**config.mk**
```make
export PLATFORM = asap7
export DESIGN_NAME = gamecontrol_seq_flat
export DESIGN_NICKNAME = d
export VERILOG_FILES = /design/src/rtl/gamecontrol_seq_if.sv /design/src/rtl/gamecontrol_seq.sv /design/src/flat_wrapper.sv
export SDC_FILE = /design/constraint.sdc
export NUM_CORES = 1
export LEC_CHECK = 0
export BUFFER_PORTS_ARGS = -buffer_cell BUFx2_ASAP7_75t_R
export CORE_MARGIN = 1
export CORE_UTILIZATION = 65
export CORNER = TC
export DETAILED_ROUTE_END_ITERATION = 16
export PLACE_DENSITY = 0.87
export SYNTH_ARGS = -nofsm -noshare
export SYNTH_HDL_FRONTEND = slang
export SYNTH_SLANG_ARGS = --single-unit
```
**constraint.sdc**
```tcl
# times in ps, capacitances in fF
create_clock -name clk -period 590 [get_ports clk]
set_input_delay 147.5 -clock clk [delete_from_list [all_inputs] [get_ports clk]]
set_output_delay 147.5 -clock clk [all_outputs]
set_load 2 [all_outputs]
```
**src/rtl/gamecontrol_seq_if.sv**
```systemverilog
// Game controller bus: everything the sequence-memory controller exchanges with
// its surroundings except clock and reset.
//
// Signals
//   morse_number  digit offered by the morse source
//   game_start    level; starts or restarts a game
//   level         requested sequence length, sampled at round start
//   load          one-cycle strobe qualifying user_input
//   user_input    digit entered by the player
//   timeout       global game time expired
//   reconfig      one-cycle request to reconfigure the digit source
//   enable        a game is running (drives the global timer)
//   number        digit currently displayed, 0 when none
//   correct       outcome of the last completed round
//   round_done    one-cycle pulse when a round is scored
//   game_over     game has ended
//   score_ones    BCD score units
//   score_tens    BCD score tens
//   state_dbg     controller state, for observation only
//
// Modports: slave is the controller, master is its environment.
//
// Handshake: there is no ready/valid pair. load is a single-cycle strobe and
// user_input is meaningful only in a cycle where load=1; the controller takes
// it in the COLLECT state and silently drops it anywhere else. Every output
// is a level or a one-cycle pulse and needs no acknowledge.
interface gamecontrol_seq_if #(
  parameter int DW = 4,
  parameter int LW = 3
);
  logic [DW-1:0] morse_number;
  logic          game_start;
  logic [LW-1:0] level;
  logic          load;
  logic [DW-1:0] user_input;
  logic          timeout;
  logic          reconfig;
  logic          enable;
  logic [DW-1:0] number;
  logic          correct;
  logic          round_done;
  logic          game_over;
  logic [3:0]    score_ones;
  logic [3:0]    score_tens;
  logic [2:0]    state_dbg;

  modport slave (
    input  morse_number, game_start, level, load, user_input, timeout,
    output reconfig, enable, number, correct, round_done, game_over,
           score_ones, score_tens, state_dbg
  );

  modport master (
    output morse_number, game_start, level, load, user_input, timeout,
    input  reconfig, enable, number, correct, round_done, game_over,
           score_ones, score_tens, state_dbg
  );
endinterface

```
**src/rtl/gamecontrol_seq.sv**
```systemverilog
// Sequence-memory game controller. Each round displays len digits (taken from
// the morse source, one every SHOW_CYCLES cycles), then collects len digits
// from the player and scores the round into a saturating two-digit BCD count.
//
// Ports
//   clk   system clock
//   rst   asynchronous active-low reset
//   bus   gamecontrol_seq_if.slave (all game inputs and outputs)
module gamecontrol_seq #(
  parameter int DW          = 4,
  parameter int MAX_LEN     = 4,
  parameter int LW          = 3,
  parameter int SHOW_CYCLES = 250000000
) (
  input  logic             clk,
  input  logic             rst,
  gamecontrol_seq_if.slave bus
);

  localparam int LENW = $clog2(MAX_LEN + 1);
  localparam int IW   = (MAX_LEN > 1) ? $clog2(MAX_LEN) : 1;
  localparam int TW   = (SHOW_CYCLES > 1) ? $clog2(SHOW_CYCLES) : 1;

  typedef enum logic [2:0] {
    S_IDLE       = 3'd0,
    S_RECONFIG   = 3'd1,
    S_WAIT_START = 3'd2,
    S_SHOW       = 3'd3,
    S_COLLECT    = 3'd4,
    S_DECISION   = 3'd5,
    S_GAMEOVER   = 3'd6
  } state_t;

  state_t          state_q, state_d;
  logic [LENW-1:0] len_q;
  logic [LENW-1:0] idx_q;
  logic [TW-1:0]   timer_q;
  logic            match_q;
  logic [DW-1:0]   dig_buf [MAX_LEN];
  logic [DW-1:0]   number_q;
  logic            correct_q;
  logic [3:0]      ones_q;
  logic [3:0]      tens_q;

  logic reconfig_c, enable_c, round_done_c, game_over_c;
  logic in_round, abort, show_done, slot_first, slot_last, collect_last;

  // Out-of-range lengths are folded into 1..MAX_LEN.
  function automatic logic [LENW-1:0] clamp_len(input logic [LW-1:0] lvl);
    if (lvl == '0)                return LENW'(1);
    else if (int'(lvl) > MAX_LEN) return LENW'(MAX_LEN);
    else                          return LENW'(lvl);
  endfunction

  assign in_round     = (state_q == S_SHOW) || (state_q == S_COLLECT) ||
                        (state_q == S_DECISION);
  assign abort        = in_round && bus.timeout;
  // idx == len in SHOW is one trailing cycle after the last slot; it lets the
  // final digit stay on number for the full SHOW_CYCLES like the others.
  assign show_done    = (idx_q == len_q);
  assign slot_first   = (timer_q == '0);
  assign slot_last    = (timer_q == TW'(SHOW_CYCLES - 1));
  assign collect_last = bus.load && ((idx_q + LENW'(1)) == len_q);

  always_comb begin
    state_d      = state_q;
    reconfig_c   = 1'b0;
    enable_c     = 1'b0;
    round_done_c = 1'b0;
    game_over_c  = 1'b0;
    case (state_q)
      S_IDLE:       state_d = S_RECONFIG;
      S_RECONFIG: begin
        reconfig_c = 1'b1;
        state_d    = S_WAIT_START;
      end
      S_WAIT_START: if (bus.game_start) state_d = S_SHOW;
      S_SHOW: begin
        enable_c = 1'b1;
        if (show_done) state_d = S_COLLECT;
      end
      S_COLLECT: begin
        enable_c = 1'b1;
        if (collect_last) state_d = S_DECISION;
      end
      S_DECISION: begin
        enable_c     = 1'b1;
        round_done_c = 1'b1;
        state_d      = S_SHOW;
      end
      S_GAMEOVER: begin
        game_over_c = 1'b1;
        if (bus.game_start) state_d = S_RECONFIG;
      end
      default:      state_d = S_IDLE;
    endcase
    if (abort) state_d = S_GAMEOVER;
  end

  always_ff @(posedge clk or negedge rst) begin
    if (!rst) begin
      state_q   <= S_IDLE;
      len_q     <= '0;
      idx_q     <= '0;
      timer_q   <= '0;
      match_q   <= 1'b0;
      number_q  <= '0;
      correct_q <= 1'b0;
      ones_q    <= '0;
      tens_q    <= '0;
      for (int i = 0; i < MAX_LEN; i++) dig_buf[i] <= '0;
    end else begin
      state_q <= state_d;
      if (abort) begin
        // Timeout freezes score and correct; only the display is blanked.
        number_q <= '0;
      end else begin
        case (state_q)
          S_IDLE: begin
            idx_q   <= '0;
            timer_q <= '0;
            match_q <= 1'b0;
            for (int i = 0; i < MAX_LEN; i++) dig_buf[i] <= '0;
          end
          S_WAIT_START: begin
            if (bus.game_start) begin
              len_q     <= clamp_len(bus.level);
              idx_q     <= '0;
              timer_q   <= '0;
              number_q  <= '0;
              correct_q <= 1'b0;
              ones_q    <= '0;
              tens_q    <= '0;
            end
          end
          S_SHOW: begin
            if (show_done) begin
              number_q <= '0;
              idx_q    <= '0;
              timer_q  <= '0;
              match_q  <= 1'b1;
            end else begin
              if (slot_first) begin
                dig_buf[idx_q[IW-1:0]] <= bus.morse_number;
                number_q               <= bus.morse_number;
              end
              if (slot_last) begin
                timer_q <= '0;
                idx_q   <= idx_q + LENW'(1);
              end else begin
                timer_q <= timer_q + TW'(1);
              end
            end
          end
          S_COLLECT: begin
            if (bus.load) begin
              if (bus.user_input != dig_buf[idx_q[IW-1:0]]) match_q <= 1'b0;
              idx_q <= idx_q + LENW'(1);
            end
          end
          S_DECISION: begin
            correct_q <= match_q;
            if (match_q) begin
              if (ones_q == 4'd9) begin
                if (tens_q != 4'd9) begin
                  ones_q <= 4'd0;
                  tens_q <= tens_q + 4'd1;
                end
              end else begin
                ones_q <= ones_q + 4'd1;
              end
            end
            len_q   <= clamp_len(bus.level);
            idx_q   <= '0;
            timer_q <= '0;
          end
          S_GAMEOVER: number_q <= '0;
          default: ;
        endcase
      end
    end
  end

  assign bus.reconfig   = reconfig_c;
  assign bus.enable     = enable_c;
  assign bus.round_done = round_done_c;
  assign bus.game_over  = game_over_c;
  assign bus.number     = number_q;
  assign bus.correct    = correct_q;
  assign bus.score_ones = ones_q;
  assign bus.score_tens = tens_q;
  assign bus.state_dbg  = state_q;

endmodule

```
**src/flat_wrapper.sv**
```systemverilog
// flat-port wrapper written by rule: the top's interface ports become plain ports
module gamecontrol_seq_flat 
#(
  parameter int DW          = 4,
  parameter int MAX_LEN     = 4,
  parameter int LW          = 3,
  parameter int SHOW_CYCLES = 250000000
)
  (clk, rst, bus_morse_number, bus_game_start, bus_level, bus_load, bus_user_input, bus_timeout, bus_reconfig, bus_enable, bus_number, bus_correct, bus_round_done, bus_game_over, bus_score_ones, bus_score_tens, bus_state_dbg);
  gamecontrol_seq_if #(.DW(DW), .LW(LW)) bus_i ();
  input  logic clk;
  input  logic rst;
  input wire logic [$bits(bus_i.morse_number)-1:0] bus_morse_number;
  input wire logic [$bits(bus_i.game_start)-1:0] bus_game_start;
  input wire logic [$bits(bus_i.level)-1:0] bus_level;
  input wire logic [$bits(bus_i.load)-1:0] bus_load;
  input wire logic [$bits(bus_i.user_input)-1:0] bus_user_input;
  input wire logic [$bits(bus_i.timeout)-1:0] bus_timeout;
  output wire logic [$bits(bus_i.reconfig)-1:0] bus_reconfig;
  output wire logic [$bits(bus_i.enable)-1:0] bus_enable;
  output wire logic [$bits(bus_i.number)-1:0] bus_number;
  output wire logic [$bits(bus_i.correct)-1:0] bus_correct;
  output wire logic [$bits(bus_i.round_done)-1:0] bus_round_done;
  output wire logic [$bits(bus_i.game_over)-1:0] bus_game_over;
  output wire logic [$bits(bus_i.score_ones)-1:0] bus_score_ones;
  output wire logic [$bits(bus_i.score_tens)-1:0] bus_score_tens;
  output wire logic [$bits(bus_i.state_dbg)-1:0] bus_state_dbg;
  assign bus_i.morse_number = bus_morse_number;
  assign bus_i.game_start = bus_game_start;
  assign bus_i.level = bus_level;
  assign bus_i.load = bus_load;
  assign bus_i.user_input = bus_user_input;
  assign bus_i.timeout = bus_timeout;
  assign bus_reconfig = bus_i.reconfig;
  assign bus_enable = bus_i.enable;
  assign bus_number = bus_i.number;
  assign bus_correct = bus_i.correct;
  assign bus_round_done = bus_i.round_done;
  assign bus_game_over = bus_i.game_over;
  assign bus_score_ones = bus_i.score_ones;
  assign bus_score_tens = bus_i.score_tens;
  assign bus_state_dbg = bus_i.state_dbg;
  gamecontrol_seq #(.DW(DW), .MAX_LEN(MAX_LEN), .LW(LW), .SHOW_CYCLES(SHOW_CYCLES)) u_core (.clk(clk), .rst(rst), .bus(bus_i));
endmodule
```
==> flow_metrics.tcl, run 1 <==
set metrics [dict create \
    cts_resized 0 \
    hold_viol 0 \
    swShare 0.454 \
    dr_wl_m3_um 642 \
    drc 0 \
    reg2reg_from "u_core.bus.state_dbg[1]" \
    hp-start "u_core.bus.correct" \
    grt_pass1_wl_um 1900 \
    clockBufferDepth 2 \
    m2Wirelength_um 376 \
    fin_crit_ps 504 \
    syn_to_final_growth_pct 12.4 \
    setup_viol 0 \
    whs_ps 57.1 \
    critPathArrivalTime_ps 356 \
    crit_top_cell "INVx1" \
    synth-compound-area-share 0.187 \
    clk_pin_slew_ps 35 \
    die-area_um2 138 \
    rows 35 \
    clock_latency_ps 64 \
    pwr-share-comb 0.526 \
    seqPwrFrac 0.292 \
    leakage_nw 50.5 \
    root_buffer "BUFx2" \
    tritoncts "done" \
    max_freq_mhz 1990 \
    final_cell_mix "DFFASRHQNx1, TIEHIx1, BUFx2" \
    crit_chain "INVx1 -> OR3x1 -> INVx1 -> BUFx2" \
    pwr-share-clk 0.182 \
    start_util 0.676 \
    grt_pass1_vias 4054 \
    coreArea_um2 91.3 \
    gr-total-overflow 0 \
    route.m4.wl_um 112 \
    vias_per_cell 7.45 \
    rsz0062_at_grt "no" \
    finClkSkew_ps 7.61 \
    cts_setup_buffers 0 \
    synth_xor_area_frac 0.0624 \
    crit_path_top_delay_cell "DFFASRHQNx1" \
    relSlewSlack 0.419 \
    switchingPower_uw 225 \
    cp_slowest_stage_delay_ps 100 \
    num_vias 4495 \
    path_max_fanout 11 \
    die-height_um 11.7 \
    yosysUniqueCellTypes 34 \
    syn_area_per_cell_um2 0.142 \
    seq_area_frac_synth 0.411 \
    die_w_um 11.7 \
    ios 36 \
    slew_viol_final 0 \
    wl_per_cell_um 1.93 \
    tns_ps 0 \
    drt_iter0_markers 119 \
    cts-htree-levels 3 \
    final_util 0.759 \
    crit_path_start "u_core.bus.state_dbg[1]" \
    min_path_type "flop to flop" \
    first_pass_iters 4 \
    drive_gt1_frac 0.270 \
    yosys_warnings 1 \
    ys_ff_latch 67 \
    irDropWorstVdd_mv 4.57 \
    setup_slack_ps 86.5 \
    synth_cells 436 \
    track_usage 0.105 \
    netlist_area_um2 61.7 \
    numCtsBuffers 9 \
    drtAntennaViolNets 0 \
    num_antenna_cells 0 \
    power.density_nw_per_um2 7160 \
    io_buffers 35 \
    synth_simple_gate_area_frac 0.283 \
    cts_num_sinks 67 \
    min_period_over_period 0.853 \
    wl_um 1170 \
    endpoint_kind "output port" \
    synth-adder-area-share 0 \
    synthFlopType "DFFASRHQNx1" \
    p_int_uw 271 \
    outcome "finished clean" \
    hpwl_um 871 \
    gp_congestion 0.632 \
    async_reset_ff_frac 1.00 \
    hold_buffers 0 \
    max_cap_violations 0 \
    worst_pin_slew_ps 186 \
    synth_comb_area_leader "simple AND/OR/NAND/NOR gates" \
    pre_cts_ws_ps 154 \
    nets 545 \
    critPathRequiredTime_ps 443 \
    grt_max_degree 40 \
    worst_setup_path_start_kind "flop" \
    worstSetupPathType "flop to output port" \
]
## power by group through the flow
stage	combinational, mW	clock (mW)	sequential, mW
4_1_cts	0.260	0.0903	0.145
6_report	0.261	0.0904	0.145
5_1_grt	0.273	0.0946	0.147
3_5_place_dp	0.259	0	0.148
2_1_floorplan	0.245	0	0.134
3_3_place_gp	0.256	0	0.147
## stage by stage
step	power [mW]	cells	area [um^2]
2_1_floorplan	0.378	502	64.6
3_3_place_gp	0.403	588	67.8
3_5_place_dp	0.407	588	67.8
4_1_cts	0.495	603	69.4
5_1_grt	0.514	603	69.4
6_report	0.497	603	69.4
## layout make-up
| type | count | area, um^2 |
|---|---|---|
| multi-input cells | 308 | 32.9 |
| fillers | 451 | 22.0 |
| clock buffers | 15 | 1.59 |
| repair buffers | 39 | 2.90 |
| inverters | 37 | 1.63 |
| well taps | 70 | 2.04 |
| tie cells | 67 | 2.93 |
| flip-flops and latches | 67 | 25.4 |
## cells in the mapped netlist (12+ instances only)
| library cell | count | area (um^2) |
|---|---|---|
| OAI21x1 | 23 | 2.68 |
| AND4x1 | 13 | 1.33 |
| NAND2x1 | 19 | 1.66 |
| XOR2x2 | 22 | 3.53 |
| INVx1 | 36 | 1.57 |
| BUFx2 | 16 | 1.17 |
| AND2x2 | 29 | 2.54 |
| OR3x1 | 27 | 2.36 |
| DFFASRHQNx1 | 67 | 25.4 |
| AND3x1 | 22 | 1.92 |
| OA211x2 | 12 | 1.40 |
| AO22x1 | 13 | 1.71 |
| OR4x1 | 23 | 2.35 |
| NOR2x1 | 20 | 1.75 |
| AO21x1 | 27 | 2.36 |
## worst paths after layout
path                            cells after the start  slack, ps                 end
worst min-delay path                                1         57  u_core.bus.correct
worst max register to register                      6        167  u_core.timer_q[25]
min in group asynchronous                           1        111   u_core.timer_q[2]
max in group asynchronous                           2        361  u_core.timer_q[18]
worst max-delay path                                4         86      bus_round_done
worst min register to register                      1         57  u_core.bus.correct
## logic make-up (layout without fill, tap and decap cells)
logic type,after synthesis,count (layout)
AO/OA/AOI/OAI,101,101
flip-flops,67,67
AND/OR/NAND/NOR,183,183
buffers and inverters,60,91
other,1,67
XOR/XNOR,24,24
## registers in the layout (all words and copies together) (netlist names), 3 cells and up
signal and count:
u_core.bus.score_tens 4, u_core.idx_q 3, u_core.timer_q 28, u_core.bus.score_ones 4
u_core.bus.number 4, u_core.bus.state_dbg 3, u_core.len_q 3, u_core.dig_buf 16
## critical path, delay by kind of cell, from the launching register on
family,cells,cell delay (ps)
buffers and inverters,3,139
AND/OR/NAND/NOR,1,52
flip-flops,1,100
## routing by layer
metal | up-vias | track usage | share of wire
M2 | 2462 | 0.229 | 0.32
M4 | 45 | 0.0228 | 0.096
M7 | - | 0 | 0
M3 | 316 | 0.232 | 0.55
M5 | 0 | 0.0303 | 0.029
M1 | 1672 | - | -
M6 | 0 | 0 | 0
(Power assumes the default switching activity.)
==> run 2, diff against run 1 <==
- CORE_UTILIZATION: 65 -> 62
- HOLD_SLACK_MARGIN: unset -> 8.0
- PLACE_DENSITY: 0.87 -> 0.84
==> run 2 against run 1 <==
  * Utilization down 4.1 points
  * Register-to-register slack got worse by 4 ps
  * Clock power is 2.2% lower
  * Non-clock buffer count unchanged
  * Via count is 1.2% lower
  * Clock-buffer cell count is 3 lower
  * Critical endpoint unchanged
==> flow_metrics.tcl, run 2 (synthesized netlist as in run 1, its figures left out) <==
set metrics [dict create \
    outcome "finished clean" \
    endpoint_kind "output port" \
    min_path_type "flop to flop" \
    critPathRequiredTime_ps 443 \
    path_max_fanout 11 \
    grt_pass1_wl_um 1910 \
    top_regs "u_core.timer_q x28, u_core.dig_buf x16" \
    gp_congestion 0.566 \
    setup_viol 0 \
    m2Wirelength_um 419 \
    top_register "u_core.timer_q" \
    hold_buffers 0 \
    pwr-share-comb 0.532 \
    die-area_um2 143 \
    slew_viol_final 0 \
    root_buffer "BUFx2" \
    crit_path_top_delay_cell "DFFASRHQNx1" \
    drtAntennaViolNets 0 \
    drt_iter0_markers 88 \
    register_area_um2 25.4 \
    num_antenna_cells 0 \
    cts_setup_buffers 0 \
    max_cap_violations 0 \
    cts_num_sinks 67 \
    setup_slack_ps 79.5 \
    final_util 0.719 \
    worst_setup_path_start_kind "flop" \
    critPathArrivalTime_ps 363 \
    clk_pin_slew_ps 34 \
    largest_reg_flops 28 \
    fin_cells 606 \
    io_buffers 35 \
    fin_crit_ps 510 \
    syn_to_final_growth_pct 12.5 \
    die_w_um 12.0 \
    grt_max_degree 51 \
    route.m4.wl_um 148 \
    switchingPower_uw 232 \
    max_freq_mhz 1960 \
    power.density_nw_per_um2 7130 \
    dr.max_layer_used "M5" \
    wl_um 1160 \
    p_int_uw 263 \
    fillCellCount 510 \
    worst_pin_slew_ps 225 \
    first_pass_iters 4 \
    drive_gt1_frac 0.272 \
    die-height_um 12.0 \
    numCtsBuffers 9 \
    final_cell_mix "DFFASRHQNx1, TIEHIx1, BUFx2" \
    seqPwrFrac 0.289 \
    min_period_over_period 0.865 \
    track_usage 0.0996 \
    gr-total-overflow 0 \
    grt_pass1_vias 4033 \
    wl_per_cell_um 1.92 \
    clock_latency_ps 66 \
    multi_input_area_um2 32.9 \
    tns_ps 0 \
    pwr-share-clk 0.179 \
    cts-htree-levels 3 \
    ios 36 \
    rsz0062_at_grt "no" \
    crit_chain "INVx1 -> OR3x1 -> INVx1 -> BUFx2" \
    worstSetupPathType "flop to output port" \
    pre_cts_ws_ps 158 \
    rows 36 \
    nets 545 \
    leakage_nw 50.4 \
    clockBufferDepth 2 \
    finClkSkew_ps 7.64 \
    tritoncts "done" \
    vias_per_cell 7.33 \
    cp_slowest_stage_delay_ps 102 \
    irDropWorstVdd_mv 3.59 \
    num_vias 4443 \
    swShare 0.469 \
    hpwl_um 858 \
    relSlewSlack 0.296 \
    dr_wl_m3_um 573 \
    cts_resized 0 \
    dpl.cell_count 590 \
    crit_top_cell "INVx1" \
    start_util 0.639 \
    coreArea_um2 96.6 \
    hold_viol 0 \
    drc 0 \
]
[run 2: cell count changes in the layout (fill, tap and decap cells not counted)]
| cell | previous run | this run |
|---|---|---|
| BUFx2 | 46 | 44 |
| INVx5 | 0 | 1 |
| INVx4 | 0 | 1 |
| BUFx10 | 3 | 1 |
| BUFx8 | 1 | 2 |
| INVx6 | 0 | 1 |
| INVx3 | 0 | 1 |
[run 2: path summary, 6_finish.rpt]
path / cells after the start / slack, ps / to / from
worst max register to register: 6 / 163 / u_core.timer_q[17] / u_core.bus.state_dbg[1]
worst min-delay path: 1 / 57 / u_core.bus.correct / u_core.bus.correct
worst max-delay path: 4 / 80 / bus_round_done / u_core.bus.state_dbg[1]
max in group asynchronous: 2 / 350 / u_core.dig_buf[14] / rst
worst min register to register: 1 / 57 / u_core.bus.correct / u_core.bus.correct
min in group asynchronous: 1 / 118 / u_core.timer_q[12] / rst
[run 2: routing by layer]
metal	vias to the layer above	track usage
M2	2412	0.246
M5	0	0.0264
M4	31	0.0258
M1	1673	-
M7	-	0
M6	0	0
M3	327	0.192
[run 2: power by group through the flow]
stage | Clock, mW | Combinational [mW] | Sequential [mW]
final | 0.0884 | 0.263 | 0.143
after global routing | 0.0925 | 0.276 | 0.145
after CTS | 0.0889 | 0.262 | 0.143
after detailed placement | 0 | 0.260 | 0.146
after global placement | 0 | 0.258 | 0.145
after floorplan | 0 | 0.245 | 0.134
[run 2: cell type report]
type | count | share of cell area
Clock inverter | 4 | 0.00546
Tie cell | 67 | 0.0422
Sequential cell | 67 | 0.366
Inverter | 37 | 0.0235
Tap cell | 72 | 0.0302
Clock buffer | 12 | 0.0174
Timing Repair Buffer | 39 | 0.0418
Multi-Input combinational cell | 308 | 0.474
[run 2: critical path, delay by kind of cell (launching register included)]
kind / cells / cell delay [ps]
buf+inv: 3 / 142
simple gates: 1 / 53
flops: 1 / 102
[run 2: metrics by stage]
| stage | power (mW) | cell area, um^2 | hold slack, ps |
|---|---|---|---|
| after floorplan | 0.378 | 64.6 | 55.8 |
| after global placement | 0.403 | 67.8 | 58.4 |
| after detailed placement | 0.407 | 67.8 | 58.3 |
| after CTS | 0.494 | 69.4 | 56.9 |
| after global routing | 0.513 | 69.4 | 59.4 |
| final | 0.495 | 69.4 | 56.9 |
==> run 3, diff against run 2 <==
--- a/config.mk
+++ b/config.mk
@@ -9,3 +9,3 @@
 export CORE_MARGIN = 1
-export CORE_UTILIZATION = 62
+export CORE_UTILIZATION = 56
 export CORNER = TC
@@ -13,3 +13,3 @@
 export HOLD_SLACK_MARGIN = 8.0
-export PLACE_DENSITY = 0.84
+export PLACE_DENSITY = 0.77
 export SYNTH_ARGS = -nofsm -noshare
==> constraint.sdc (replaced) <==
# times in ps, capacitances in fF
create_clock -name clk -period 540 [get_ports clk]
set_input_delay 108 -clock clk [delete_from_list [all_inputs] [get_ports clk]]
set_output_delay 108 -clock clk [all_outputs]
set_load 2 [all_outputs]
==> run 3 against run 2 <==
  * Wire length up 0.26%
  * Critical path type unchanged
  * Register-to-register slack worse by 46 ps
  * Design area up 0.40%
  * Largest power group unchanged
  * Clock power up 15%
  * Largest cell class unchanged
==> flow_metrics.tcl, run 3 (synthesized netlist as in run 1, its figures left out) <==
set metrics [dict create \
    outcome "finished clean" \
    grt_pass1_vias 4103 \
    route.m4.wl_um 105 \
    min_period_over_period 0.868 \
    endpoint_kind "output port" \
    numCtsBuffers 9 \
    m2Wirelength_um 410 \
    dr_wl_m3_um 604 \
    relSlewSlack 0.382 \
    start_util 0.577 \
    drtAntennaViolNets 0 \
    die_w_um 12.5 \
    seqPwrFrac 0.281 \
    use_m2 0.214 \
    max_freq_mhz 2130 \
    wl_per_cell_um 1.91 \
    cts-htree-levels 3 \
    irDropWorstVdd_mv 4.92 \
    worst_pin_slew_ps 198 \
    finClkSkew_ps 6.46 \
    gr-usage-m3 0.198 \
    final_util 0.652 \
    track_usage 0.0957 \
    final_cell_mix "DFFASRHQNx1, TIEHIx1, BUFx2" \
    die-height_um 12.5 \
    min_path_type "flop to flop" \
    worst_setup_path_start_kind "flop" \
    first_pass_iters 4 \
    tns_ps 0 \
    drive_gt1_frac 0.272 \
    coreArea_um2 107 \
    top_usage_layer "M2" \
    top_register "u_core.timer_q" \
    fin_crit_ps 469 \
    whs_ps 58.9 \
    drt_iter0_markers 120 \
    critPathRequiredTime_ps 432 \
    largest_reg_flops 28 \
    syn_to_final_growth_pct 12.9 \
    clock_latency_ps 64 \
    tritoncts "done" \
    clk_pin_slew_ps 31 \
    slew_viol_final 0 \
    vias_per_cell 7.29 \
    register_area_um2 25.4 \
    top_regs "u_core.timer_q x28, u_core.dig_buf x16" \
    swShare 0.451 \
    rows 38 \
    hold_buffers 0 \
    cts_num_sinks 67 \
    critPathArrivalTime_ps 361 \
    num_vias 4448 \
    grt_max_degree 45 \
    power.density_nw_per_um2 7830 \
    wl_um 1170 \
    path_max_fanout 11 \
    grt_use_m4 0.0178 \
    max_cap_violations 0 \
    multi_input_area_um2 32.9 \
    io_buffers 35 \
    switchingPower_uw 246 \
    gp_congestion 0.595 \
    p_int_uw 300 \
    pwr-share-comb 0.533 \
    drc 0 \
    cts_resized 0 \
    hpwl_um 870 \
    root_buffer "BUFx2" \
    leakage_nw 50.7 \
    hold_viol 0 \
    nets 546 \
    clockBufferDepth 2 \
    fillCellCount 596 \
    rsz0062_at_grt "no" \
    grt_pass1_wl_um 1920 \
    setup_viol 0 \
    worstSetupPathType "flop to output port" \
    cts_setup_buffers 0 \
    num_antenna_cells 0 \
    pwr-share-clk 0.186 \
    ios 36 \
    die-area_um2 156 \
    gr-total-overflow 0 \
]
## run 3: changes by cell type in the layout (fill, tap and decap cells not counted)
cell	delta
BUFx2	+1
INVx5	-1
INVx3	-1
BUFx10	+1
INVx6	-1
BUFx3	+1
BUFx8	+1
INVx4	-1
## run 3: through the flow
step | instance area, um^2 | total power [mW] | worst slack, ps | cells
6_report | 69.7 | 0.546 | 71.2 | 610
5_1_grt | 69.7 | 0.567 | 54.3 | 610
4_1_cts | 69.7 | 0.546 | 73.9 | 610
3_5_place_dp | 68.0 | 0.446 | 128 | 595
3_3_place_gp | 68.0 | 0.443 | 137 | 595
2_1_floorplan | 64.6 | 0.413 | 172 | 502
## run 3: final timing paths
path                                         start                 end  slack (ps)  depth (start not counted)
min in group asynchronous                      rst   u_core.timer_q[3]          75                          1
max                        u_core.bus.state_dbg[1]      bus_round_done          71                          4
max in group asynchronous                      rst     u_core.idx_q[1]         349                          2
max reg2reg                u_core.bus.state_dbg[1]  u_core.timer_q[27]         116                          6
min                             u_core.bus.correct  u_core.bus.correct          59                          1
min reg2reg                     u_core.bus.correct  u_core.bus.correct          59                          1
## run 3: metal layers
layer	vias to the layer above	part of all wire
M7	-	0
M3	270	0.52
M6	0	0
M1	1674	-
M2	2461	0.35
M5	0	0.040
M4	43	0.090
## run 3: critical path, stage by stage, from the launching register on
cell	delay [ps]
DFFASRHQNx1	101
INVx1	58
OR3x1	54
INVx1	47
BUFx2	36
## run 3: final cells by class
class | instances | area share
tap | 76 | 0.0318
multi-input combinational | 308 | 0.472
inverter | 37 | 0.0234
sequential | 67 | 0.364
tie | 67 | 0.0420
clock buffer | 15 | 0.0238
timing repair buffer | 40 | 0.0429
## run 3: power groups by stage
stage	combinational [mW]	sequential [mW]	clock, mW
floorplan	0.267	0.146	0
global placement	0.287	0.156	0
detailed placement	0.290	0.157	0
CTS	0.291	0.153	0.102
global route	0.305	0.155	0.107
finish	0.291	0.153	0.102
